**src/rtl/next_ppv_latch.sv**
```systemverilog
// Two-entry in-order flit buffer that latches the next-node prefer-port vector chosen from look-ahead RC candidates.
// Push-to-out_valid latency is 1 cycle; in_ready drops only when both entries are full and never looks at out_ready.
module next_ppv_latch #(
   parameter int FLIT_W         = 64,
   parameter int NUM_PORT       = 5,
   parameter int PC_INDEX_WIDTH = 3
) (
   input  logic                        clk,
   input  logic                        reset,
   input  logic                        in_valid,
   output logic                        in_ready,
   input  logic [FLIT_W-1:0]           in_flit,
   input  logic [PC_INDEX_WIDTH-1:0]   in_indir,
   input  logic [PC_INDEX_WIDTH-1:0]   in_alloc_port,
   input  logic [4*NUM_PORT-1:0]       in_ppv_cand,
   input  logic [3:0]                  in_ltb_cand,
   input  logic [3:0]                  in_rtb_cand,
   output logic                        out_valid,
   input  logic                        out_ready,
   output logic [FLIT_W-1:0]           out_flit,
   output logic [NUM_PORT-1:0]         out_ppv,
   output logic                        out_ltb,
   output logic                        out_rtb,
   output logic [PC_INDEX_WIDTH-1:0]   out_port,
   output logic                        sel_err,
   output logic [15:0]                 eject_cnt
);

   localparam logic [PC_INDEX_WIDTH-1:0] P_LOCAL = PC_INDEX_WIDTH'(4);

   logic [FLIT_W-1:0]         r_flit [2];
   logic [NUM_PORT-1:0]       r_ppv  [2];
   logic                      r_ltb  [2];
   logic                      r_rtb  [2];
   logic [PC_INDEX_WIDTH-1:0] r_port [2];
   logic                      r_wr_ptr;
   logic                      r_rd_ptr;
   logic [1:0]                r_count;
   logic                      r_sel_err;
   logic [15:0]               r_eject_cnt;

   logic                      w_push;
   logic                      w_pop;
   logic                      w_illegal;
   logic                      w_eject;
   logic [1:0]                w_k;
   logic [NUM_PORT-1:0]       w_ppv;
   logic                      w_ltb;
   logic                      w_rtb;

   assign in_ready  = (r_count < 2'd2) && !reset;
   assign out_valid = (r_count != 2'd0);
   assign w_push    = in_valid && in_ready;
   assign w_pop     = out_valid && out_ready;

   assign w_illegal = (in_indir > P_LOCAL) || (in_alloc_port > P_LOCAL);
   assign w_eject   = (in_alloc_port == P_LOCAL);

   // Candidate slices are ordered relative to the arrival direction; a local
   // injection has no arrival direction, so the allocated port indexes directly.
   always_comb begin
      w_k = 2'd0;
      if (in_indir == P_LOCAL)
         w_k = in_alloc_port[1:0];
      else
         w_k = in_alloc_port[1:0] - in_indir[1:0] - 2'd1;
   end

   always_comb begin
      w_ppv = '0;
      w_ltb = 1'b0;
      w_rtb = 1'b0;
      if (!w_illegal && !w_eject) begin
         w_ppv = in_ppv_cand[int'(w_k)*NUM_PORT +: NUM_PORT];
         w_ltb = in_ltb_cand[w_k];
         w_rtb = in_rtb_cand[w_k];
      end
   end

   always_ff @(posedge clk) begin
      if (reset) begin
         for (int i = 0; i < 2; i++) begin
            r_flit[i] <= '0;
            r_ppv[i]  <= '0;
            r_ltb[i]  <= 1'b0;
            r_rtb[i]  <= 1'b0;
            r_port[i] <= '0;
         end
         r_wr_ptr    <= 1'b0;
         r_rd_ptr    <= 1'b0;
         r_count     <= 2'd0;
         r_sel_err   <= 1'b0;
         r_eject_cnt <= 16'd0;
      end else begin
         if (w_push) begin
            r_flit[r_wr_ptr] <= in_flit;
            r_ppv[r_wr_ptr]  <= w_ppv;
            r_ltb[r_wr_ptr]  <= w_ltb;
            r_rtb[r_wr_ptr]  <= w_rtb;
            r_port[r_wr_ptr] <= in_alloc_port;
            r_wr_ptr         <= ~r_wr_ptr;
            if (w_illegal)
               r_sel_err <= 1'b1;
            if (w_eject && r_eject_cnt != 16'hFFFF)
               r_eject_cnt <= r_eject_cnt + 16'd1;
         end
         if (w_pop)
            r_rd_ptr <= ~r_rd_ptr;
         case ({w_push, w_pop})
            2'b10:   r_count <= r_count + 2'd1;
            2'b01:   r_count <= r_count - 2'd1;
            default: r_count <= r_count;
         endcase
      end
   end

   assign out_flit  = r_flit[r_rd_ptr];
   assign out_ppv   = r_ppv[r_rd_ptr];
   assign out_ltb   = r_ltb[r_rd_ptr];
   assign out_rtb   = r_rtb[r_rd_ptr];
   assign out_port  = r_port[r_rd_ptr];
   assign sel_err   = r_sel_err;
   assign eject_cnt = r_eject_cnt;

endmodule

```
**config.mk**
```make
export PLATFORM = asap7
export DESIGN_NAME = next_ppv_latch
export DESIGN_NICKNAME = d
export VERILOG_FILES = /design/src/rtl/next_ppv_latch.sv
export SDC_FILE = /design/constraint.sdc
export NUM_CORES = 1
export LEC_CHECK = 0
export ABC_AREA = 1
export BUFFER_PORTS_ARGS = -buffer_cell BUFx2_ASAP7_75t_R
export CORE_MARGIN = 2
export CORE_UTILIZATION = 35
export CORNER = TC
export DETAILED_ROUTE_END_ITERATION = 10
export GPL_ROUTABILITY_DRIVEN = 0
export PLACE_DENSITY_LB_ADDON = 0.12
export SLEW_MARGIN = 20
export SYNTH_ARGS = -nofsm -noshare
export SYNTH_HDL_FRONTEND = slang
export SYNTH_SLANG_ARGS = --single-unit
export TNS_END_PERCENT = 5
```
**constraint.sdc**
```tcl
# times in ps, capacitances in fF
create_clock -name clk -period 680 [get_ports clk]
set_input_delay 68 -clock clk [delete_from_list [all_inputs] [get_ports clk]]
set_output_delay 68 -clock clk [all_outputs]
set_load 5 [all_outputs]
```
==> results of run 1 <==
## logic make-up (layout without fill, tap and decap cells)
kind of cell              Yosys count  in the layout
AOI/OAI and AO/OA                 284            284
xor gates and xnor gates            8              8
buffers and inverters             262            457
DFF                               170            170
and+or+nand+nor                   203            203
## metrics by stage
| step | setup WS (ps) | hold slack [ps] | std cells |
|---|---|---|---|
| 6_report | 218 | 5.64 | 1254 |
| 3_5_place_dp | 215 | 53.7 | 1193 |
| 3_3_place_gp | 218 | 53.8 | 1193 |
| 5_1_grt | 196 | 0.0370 | 1254 |
| 2_1_floorplan | 390 | 51.5 | 927 |
| 4_1_cts | 214 | 0.0529 | 1226 |
## power breakdown
part	internal [mW]	switching [mW]	total, mW
Clock	0.121	0.119	0.240
Sequential	0.319	0.0109	0.329
Combinational	0.0484	0.0804	0.129
Total	0.488	0.210	0.699
## final cells by class
cell class / instances / area (sq um)
well taps: 132 / 3.85
multi-input cells: 495 / 51.0
clock inverters: 11 / 1.27
fillers: 1714 / 186
inverters: 196 / 8.75
repair buffers: 229 / 16.9
clock buffers: 21 / 3.79
flip-flops and latches: 170 / 49.6
## registers in the layout (all words and copies together), names as in the netlist, named ones only
signal     cells
r_rd_ptr       1
r_ltb          2
r_count        2
r_port         6
eject_cnt     16
r_wr_ptr       1
r_flit       128
sel_err        1
r_rtb          2
r_ppv         10
## layout by cell type, fill, tap and decap left out, types with 2 or more instances in the layout
cell	netlist	layout
INVx5	0	6
NAND2x2	4	4
BUFx2	56	224
OAI22x1	2	2
BUFx6f	7	2
AO32x1	132	132
NOR2x1	108	108
OAI21x1	30	30
AND3x1	9	9
INVx3	1	4
INVx2	1	3
BUFx10	0	16
NAND3x1	8	8
XOR2x2	7	7
BUFx3	2	4
AOI21x1	36	36
AND2x2	9	9
OR2x2	7	7
AO21x1	77	77
BUFx4f	0	3
NAND2x1	52	52
OA21x2	7	7
INVx1	193	191
DFFHQNx1	170	168
## critical path, delay by kind of cell, from the launching register on
| kind | cells | cell delay [ps] |
|---|---|---|
| AO/OA/AOI/OAI | 1 | 26 |
| buffers and inverters | 2 | 92 |
| AND/OR/NAND/NOR | 1 | 22 |
| flip-flops | 1 | 141 |
## routing by layer
layer	routed length (um)	up-vias	track usage [%]	part of all wire, %
M2	1090	4449	14.3	40
M6	0	0	0	0
M1	-	3469	-	-
M4	266	124	3.27	9.8
M7	0	-	0	0
M5	122	2	2.59	4.5
M3	1240	394	12.7	46
## how the worst max path moves through the flow
stage	from	end	slack, ps	depth (start not counted)
floorplan	in_alloc_port[0]	r_ltb[0]	390	8
CTS	register	out_flit[51]	214	4
finish	register	out_flit[49]	218	4
detailed placement	reset	r_flit[1][35]	215	7
global route	register	out_flit[51]	196	4
global placement	reset	r_flit[1][32]	218	7
## repair_timing
action / 4_1_cts / 5_1_grt
gates resized for setup: 0 / 0
endpoints found under the hold margin: 2 / 45
hold buffers: 1 / 28
==> out/results.tsv, run 1 <==
metric	value	unit
die_area	489	sq um
grt_max_degree	75	
drv_slew	0	
nets	1211	
ir_worst_vdd	1.41	mV
num_io_pins	195	
required	612	ps
drcViolationCount	0	
synth_compound_area_share	26.9	%
ant_nets	0	
die_y	22.1	um
max_cap_violations	0	
synth_fa_ha_area_share	0	%
crit_path_max_incr_delay	141	ps
period_needed	462	ps
ys_types	30	
die_w	22.1	um
placementRows	66	
p_per_area	5170	nW/um^2
viasPerCell	6.73	
ys_seq_area_share	43.2	%
timing.rr.end	r_flit[0][30]	
async_flop_share	0	%
clk_latency	87	ps
hold_path_depth	2	
max_freq	2160	MHz
relSlewSlack	40.5	%
netlist_area	115	sq um
overflow	0	
n_antenna_cell	0	
area_growth	17.7	%
netlist.area_leader.share	43.2	%
start_kind	register	
synth_cells	927	
synthFlopType	DFFHQNx1	
crit_chain	BUFx6f, NOR2x1, AO21x1, BUFx2	
fin_setup_tns	0	ps
finalHoldViolCount	0	
cts_buffers	17	
yosys.area.top_type	DFFHQNx1	
r2r_start	r_count[1]	
htree_levels	4	
drive_above_1_share	27.2	%
drt_pass1_iterations	4	
postCtsSetupRepairBufs	0	
hp-start	in_flit[3]	
rr_worst_depth	6	
core	321	sq um
synthSimpleGateAreaFrac	16.4	%
vias	8438	
ys_seq_elements	170	
end_kind	primary output	
fin_skew	5.47	ps
cts_max_path_buffers	2	
postLayoutCellArea	135	sq um
worstMarginPinSlew	190	ps
status	finished, final reports clean	
dpl_cell_area	128	sq um
grt_pass1_vias	7736	
yosysMostFrequentCell	INVx1	
synth_area_leaders	DFFHQNx1 (43%), AO32x1 (13%), NOR2x1 (8.2%), INVx1 (7.4%), AO21x1 (5.9%)	
setup_viol_count_final	0	
portBuffers	194	
grt_setup_unrepaired	false	
arrival	394	ps
synth_comb_area_leader	compound AO/OA/AOI/OAI gates	
crit_type	register to primary output	
initial_utilization	35.7	%
min_to	r_flit[1][3]	
syn_avg_cell_area	0.124	sq um
total_power	0.699	mW
r2r_slack	286	ps
post_drt_wl_per_cell	2.17	um
hp-class	input pin to register	
p_leak	115	nW
cts_root_buffer	BUFx4	
drtIter0Drc	184	
hpwl	1890	um
period_share	68.0	%
synth_warnings	1	
track_usage	6.69	%
cts_tree	built	
critPathSlowestCell	DFFHQNx3	
clk_pin_slew	19	ps
grt_pass1_wl	4130	um
synth-xor-area-share	1.12	%
post-route-util	42.1	%
synth_common_cells	INVx1 (193), DFFHQNx1 (170), AO32x1 (132)	
clock_sinks	170	
syn-num-nets	1029	
drt-total-wl	2720	um
cp_max_fo	54	
No activity file was read; power rests on OpenSTA's default activity.
==> run 2: changes to the inputs <==
==> constraint.sdc (replaced) <==
# times in ps, capacitances in fF
create_clock -name clk -period 388 [get_ports clk]
set_input_delay 38.8 -clock clk [delete_from_list [all_inputs] [get_ports clk]]
set_output_delay 38.8 -clock clk [all_outputs]
set_load 5 [all_outputs]
==> out/results.tsv, run 2 (synthesis gave the netlist of run 1 again) <==
metric	value	unit	change
fin_setup_tns	0	ps	unchanged
period_needed	360	ps	
n_antenna_cell	0		unchanged
hp-class	input pin to register		
cts_buffers	17		unchanged
fin_cells	1374		+9.6%
initial_utilization	35.7	%	unchanged
overflow	0		unchanged
period_share	92.8	%	
max_freq	2780	MHz	
mostFrequentLayoutCell	BUFx2		
grt_max_degree	81		+8.0%
finalHoldViolCount	0		unchanged
crit_path_max_incr_delay	99	ps	-41 ps
arrival	321	ps	-73 ps
track_usage	6.92	%	+0.23 points
critPathSlowestCell	DFFHQNx3		
grt_pass1_vias	8506		+10%
core	321	sq um	unchanged
cts_root_buffer	BUFx4		
drv_slew	0		unchanged
drtIter0Drc	116		-37%
dr_wl_m4	271	um	+1.9%
worstMarginPinSlew	241	ps	+51.0 ps
crit_chain	BUFx10, NOR2x1, AO21x1, BUFx2		
num_io_pins	195		unchanged
relSlewSlack	24.6	%	-16 points
die_area	489	sq um	unchanged
crit_type	register to primary output		
die_y	22.1	um	unchanged
max_cap_violations	0		unchanged
placementRows	66		unchanged
cp_max_fo	46		-15%
hpwl	1890	um	+0.29%
required	349	ps	-263 ps
clock_sinks	170		unchanged
fillers	1774		+3.5%
start_kind	register		
end_kind	primary output		
fin_skew	5.74	ps	+0.269 ps
die_w	22.1	um	unchanged
dp_cells	1199		+0.50%
ir_worst_vdd	3.24	mV	+130%
vias	9090		+7.7%
viasPerCell	6.62		-1.7%
grt_setup_unrepaired	false		
status	finished, final reports clean		
cts_tree	built		
p_leak	125	nW	+8.7%
grt_pass1_wl	4360	um	+5.7%
regMostFlops	r_flit		
setup_viol_count_final	0		unchanged
largest_reg_flops	128		unchanged
portBuffers	194		unchanged
drt-total-wl	2820	um	+3.7%
drt_pass1_iterations	4		unchanged
p_per_area	8810	nW/um^2	+70%
ant_nets	0		unchanged
m2Wirelength	1140	um	+4.9%
area_growth	25.7	%	
total_power	1.27	mW	+82%
drcViolationCount	0		unchanged
clk_latency	85	ps	about the same
cts_max_path_buffers	2		unchanged
nets	1331		+9.9%
layout_common_cells	BUFx2 (339), INVx1 (191), DFFHQNx1 (168), AO32x1 (132), NOR2x1 (108)		
drive_above_1_share	34.2	%	+7.0 points
htree_levels	4		unchanged
post_drt_wl_per_cell	2.05	um	-5.4%
wl_m3	1300	um	+4.5%
clk_pin_slew	18	ps	about the same
[run 2: final cells by class]
class,instances,area (sq um),area share (%)
Multi-Input combinational cell,495,51.0,35.3
Sequential cell,170,49.6,34.4
Timing Repair Buffer,349,25.9,18.0
Inverter,196,8.75,6.06
Clock buffer,24,4.46,3.09
Tap cell,132,3.85,2.67
Clock inverter,8,0.700,0.485
[run 2: path summary, 6_finish.rpt]
| path | start | to | slack [ps] | cells past startpoint |
|---|---|---|---|---|
| max | register | out_flit[30] | 28 | 4 |
| min | in_rtb_cand[3] | r_rtb[1] | 4 | 5 |
| max reg2reg | r_count[1] | r_flit[1][39] | 59 | 5 |
| min reg2reg | r_port[1][1] | r_port[1][1] | 54 | 1 |
[run 2: critical path: cells and delay by family, from the launching register on]
kind	cells	cell delay (ps)
AOI/OAI and AO/OA	1	19
DFF	1	99
buffers and inverters	2	77
and+or+nand+nor	1	18
[run 2: report_power, final]
part	total (mW)	switching (mW)	internal [mW]
Combinational	0.255	0.153	0.102
Sequential	0.572	0.0131	0.559
Clock	0.444	0.201	0.243
[run 2: timing repair]
| item | CTS | global route |
|---|---|---|
| resized for setup | 0 | 0 |
| hold buffers | 142 | 0 |
| setup buffers | 0 | 1 |
| hold endpoints to repair | 148 | 0 |
| endpoints found under the setup margin | 0 | 4 |
[run 2: routing by layer]
layer  track usage (%)  part of all wire [%]  vias up
M3                13.5                    46      418
M1                   -                     -     3709
M6                   0                     0        0
M7                   0                     0        -
M4                3.11                   9.6      108
M5                1.86                   3.8        0
M2                15.3                    40     4855
[run 2: metrics by stage]
stage | area [sq um] | worst slack [ps] | utilization, % | hold WS [ps]
floorplan | 115 | 106 | - | 49.2
global placement | 129 | 16.2 | 40.0 | 53.2
detailed placement | 129 | 12.7 | 40.0 | 54.0
CTS | 144 | 15.6 | 44.8 | 0.00838
global route | 144 | 10.9 | 44.9 | 1.24
finish | 144 | 28.1 | 44.9 | 3.97
==> run 3: changes to the inputs <==
--- a/config.mk
+++ b/config.mk
@@ -6,11 +6,11 @@
 export NUM_CORES = 1
 export LEC_CHECK = 0
 export ABC_AREA = 1
-export BUFFER_PORTS_ARGS = -buffer_cell BUFx2_ASAP7_75t_R
 export CORE_MARGIN = 2
 export CORE_UTILIZATION = 35
 export CORNER = TC
 export DETAILED_ROUTE_END_ITERATION = 10
+export DONT_BUFFER_PORTS = 1
 export GPL_ROUTABILITY_DRIVEN = 0
 export PLACE_DENSITY_LB_ADDON = 0.12
 export SLEW_MARGIN = 20
==> out/results.tsv, run 3 (synthesis gave the netlist of run 1 again) <==
metric	value	unit	change
crit_type	register to primary output		
cts_max_path_buffers	2		unchanged
fin_setup_tns	0	ps	unchanged
htree_levels	4		unchanged
grt_setup_unrepaired	false		
die_y	22.1	um	unchanged
largest_reg_flops	128		unchanged
rr_worst_depth	6		+1
portBuffers	0		-100%
max_freq	2680	MHz	-3.5%
ant_nets	0		unchanged
drcViolationCount	0		unchanged
clk_pin_slew	18	ps	about the same
drt-total-wl	2890	um	+2.6%
cp_max_fo	70		+52%
grt_pass1_wl	4340	um	-0.48%
p_per_area	9520	nW/um^2	+8.1%
violations	hold timing		
placementRows	66		unchanged
clk_latency	87	ps	about the same
r2r_slack	67	ps	+8 ps
critPathSlowestCell	DFFHQNx3		
dp_worst_setup_slack	68.2	ps	+55.4 ps
finalHoldViolCount	2		+2
drive_above_1_share	32.1	%	-2.1 points
num_io_pins	195		unchanged
fin_cells	1335		-2.8%
end_kind	primary output		
cts_buffers	17		unchanged
m2Wirelength	1110	um	-2.8%
dpl_cell_area	114	sq um	-11%
worstMarginPinSlew	229	ps	-12.3 ps
layout_common_cells	BUFx2 (301), INVx1 (191), DFFHQNx1 (168), AO32x1 (132), NOR2x1 (108)		
vias	8955		-1.5%
setup_viol_count_final	0		unchanged
viasPerCell	6.71		+1.4%
initial_utilization	35.7	%	unchanged
track_usage	6.99	%	+0.072 points
drtIter0Drc	164		+41%
n_antenna_cell	0		unchanged
hpwl	1840	um	-2.7%
die_area	489	sq um	unchanged
relSlewSlack	28.5	%	+3.9 points
nets	1293		-2.9%
period_needed	373	ps	+13.2 ps
start_kind	register		
max_cap_violations	0		unchanged
grt_max_degree	83		+2.5%
post_drt_wl_per_cell	2.16	um	+5.6%
dp_cells	1005		-16%
ir_worst_vdd	3.40	mV	+4.7%
overflow	0		unchanged
timing.rr.end	r_flit[1][15]		
core	321	sq um	unchanged
period_share	96.2	%	+3.4 points
die_w	22.1	um	unchanged
hold_ws	-0.914	ps	-4.88 ps
dr_wl_m4	329	um	+21%
cts_tree	built		
clock_sinks	170		unchanged
hp-class	input pin to register		
r2r_start	r_count[1]		
cp-endpoint	out_flit[49]		
crit_path_max_incr_delay	67	ps	-33 ps
crit_chain	BUFx6f, NOR2x1, AO21x1		
cts_root_buffer	BUFx4		
postLayoutCellArea	143	sq um	-1.1%
p_leak	124	nW	-1.0%
arrival	334	ps	+13 ps
wl_m3	1330	um	+2.0%
drv_slew	0		unchanged
post-route-util	44.4	%	-0.49 points
mostFrequentLayoutCell	BUFx2		
regMostFlops	r_flit		
fin_skew	7.09	ps	+1.34 ps
setup_ws	14.9	ps	-13.2 ps
drt_pass1_iterations	4		unchanged
area_growth	24.3	%	
required	349	ps	about the same
status	finished, violations left		
grt_pass1_vias	8040		-5.5%
total_power	1.36	mW	+6.9%
## run 3: critical path: cells and delay by family (launching register included)
kind            cells  cell delay, ps
compound gates      1              46
buf+inv             1              35
simple gates        1              30
flops               1              67
## run 3: how the worst min path moves through the flow
stage / from / end / slack (ps) / depth (start not counted)
6_report: in_rtb_cand[0] / r_rtb[0] / -0.9 / 6
2_1_floorplan: in_flit[23] / r_flit[0][23] / 49 / 1
5_1_grt: in_rtb_cand[0] / r_rtb[1] / 0.07 / 6
4_1_cts: in_flit[61] / r_flit[1][61] / -43 / 1
3_5_place_dp: reset / r_count[1] / 37 / 1
3_3_place_gp: reset / r_count[1] / 37 / 1
## run 3: timing repair
| item | in CTS | in global routing |
|---|---|---|
| gates resized for setup | 0 | 0 |
| hold endpoints to repair | 170 | 63 |
| setup buffers | 0 | 0 |
| hold buffers | 209 | 90 |
## run 3: layer usage
metal  track usage, %  vias up
M5               2.38        4
M2               15.0     4742
M7                  0        -
M3               13.1      457
M4               3.91      120
M1                  -     3632
M6                  0        0
## run 3: report_power, final
group / internal (mW) / switching (mW)
logic: 0.0925 / 0.152
clock network: 0.344 / 0.200
registers: 0.559 / 0.0115
total: 0.995 / 0.364
## run 3: final cells by class
| cell class | instances | area, sq um |
|---|---|---|
| Fill cell | 1672 | 179 |
| Multi-Input combinational cell | 495 | 51.0 |
| Sequential cell | 170 | 49.6 |
| Timing Repair Buffer | 311 | 23.0 |
| Inverter | 196 | 8.75 |
| Clock buffer | 27 | 6.23 |
| Tap cell | 132 | 3.85 |
| Clock inverter | 4 | 0.335 |
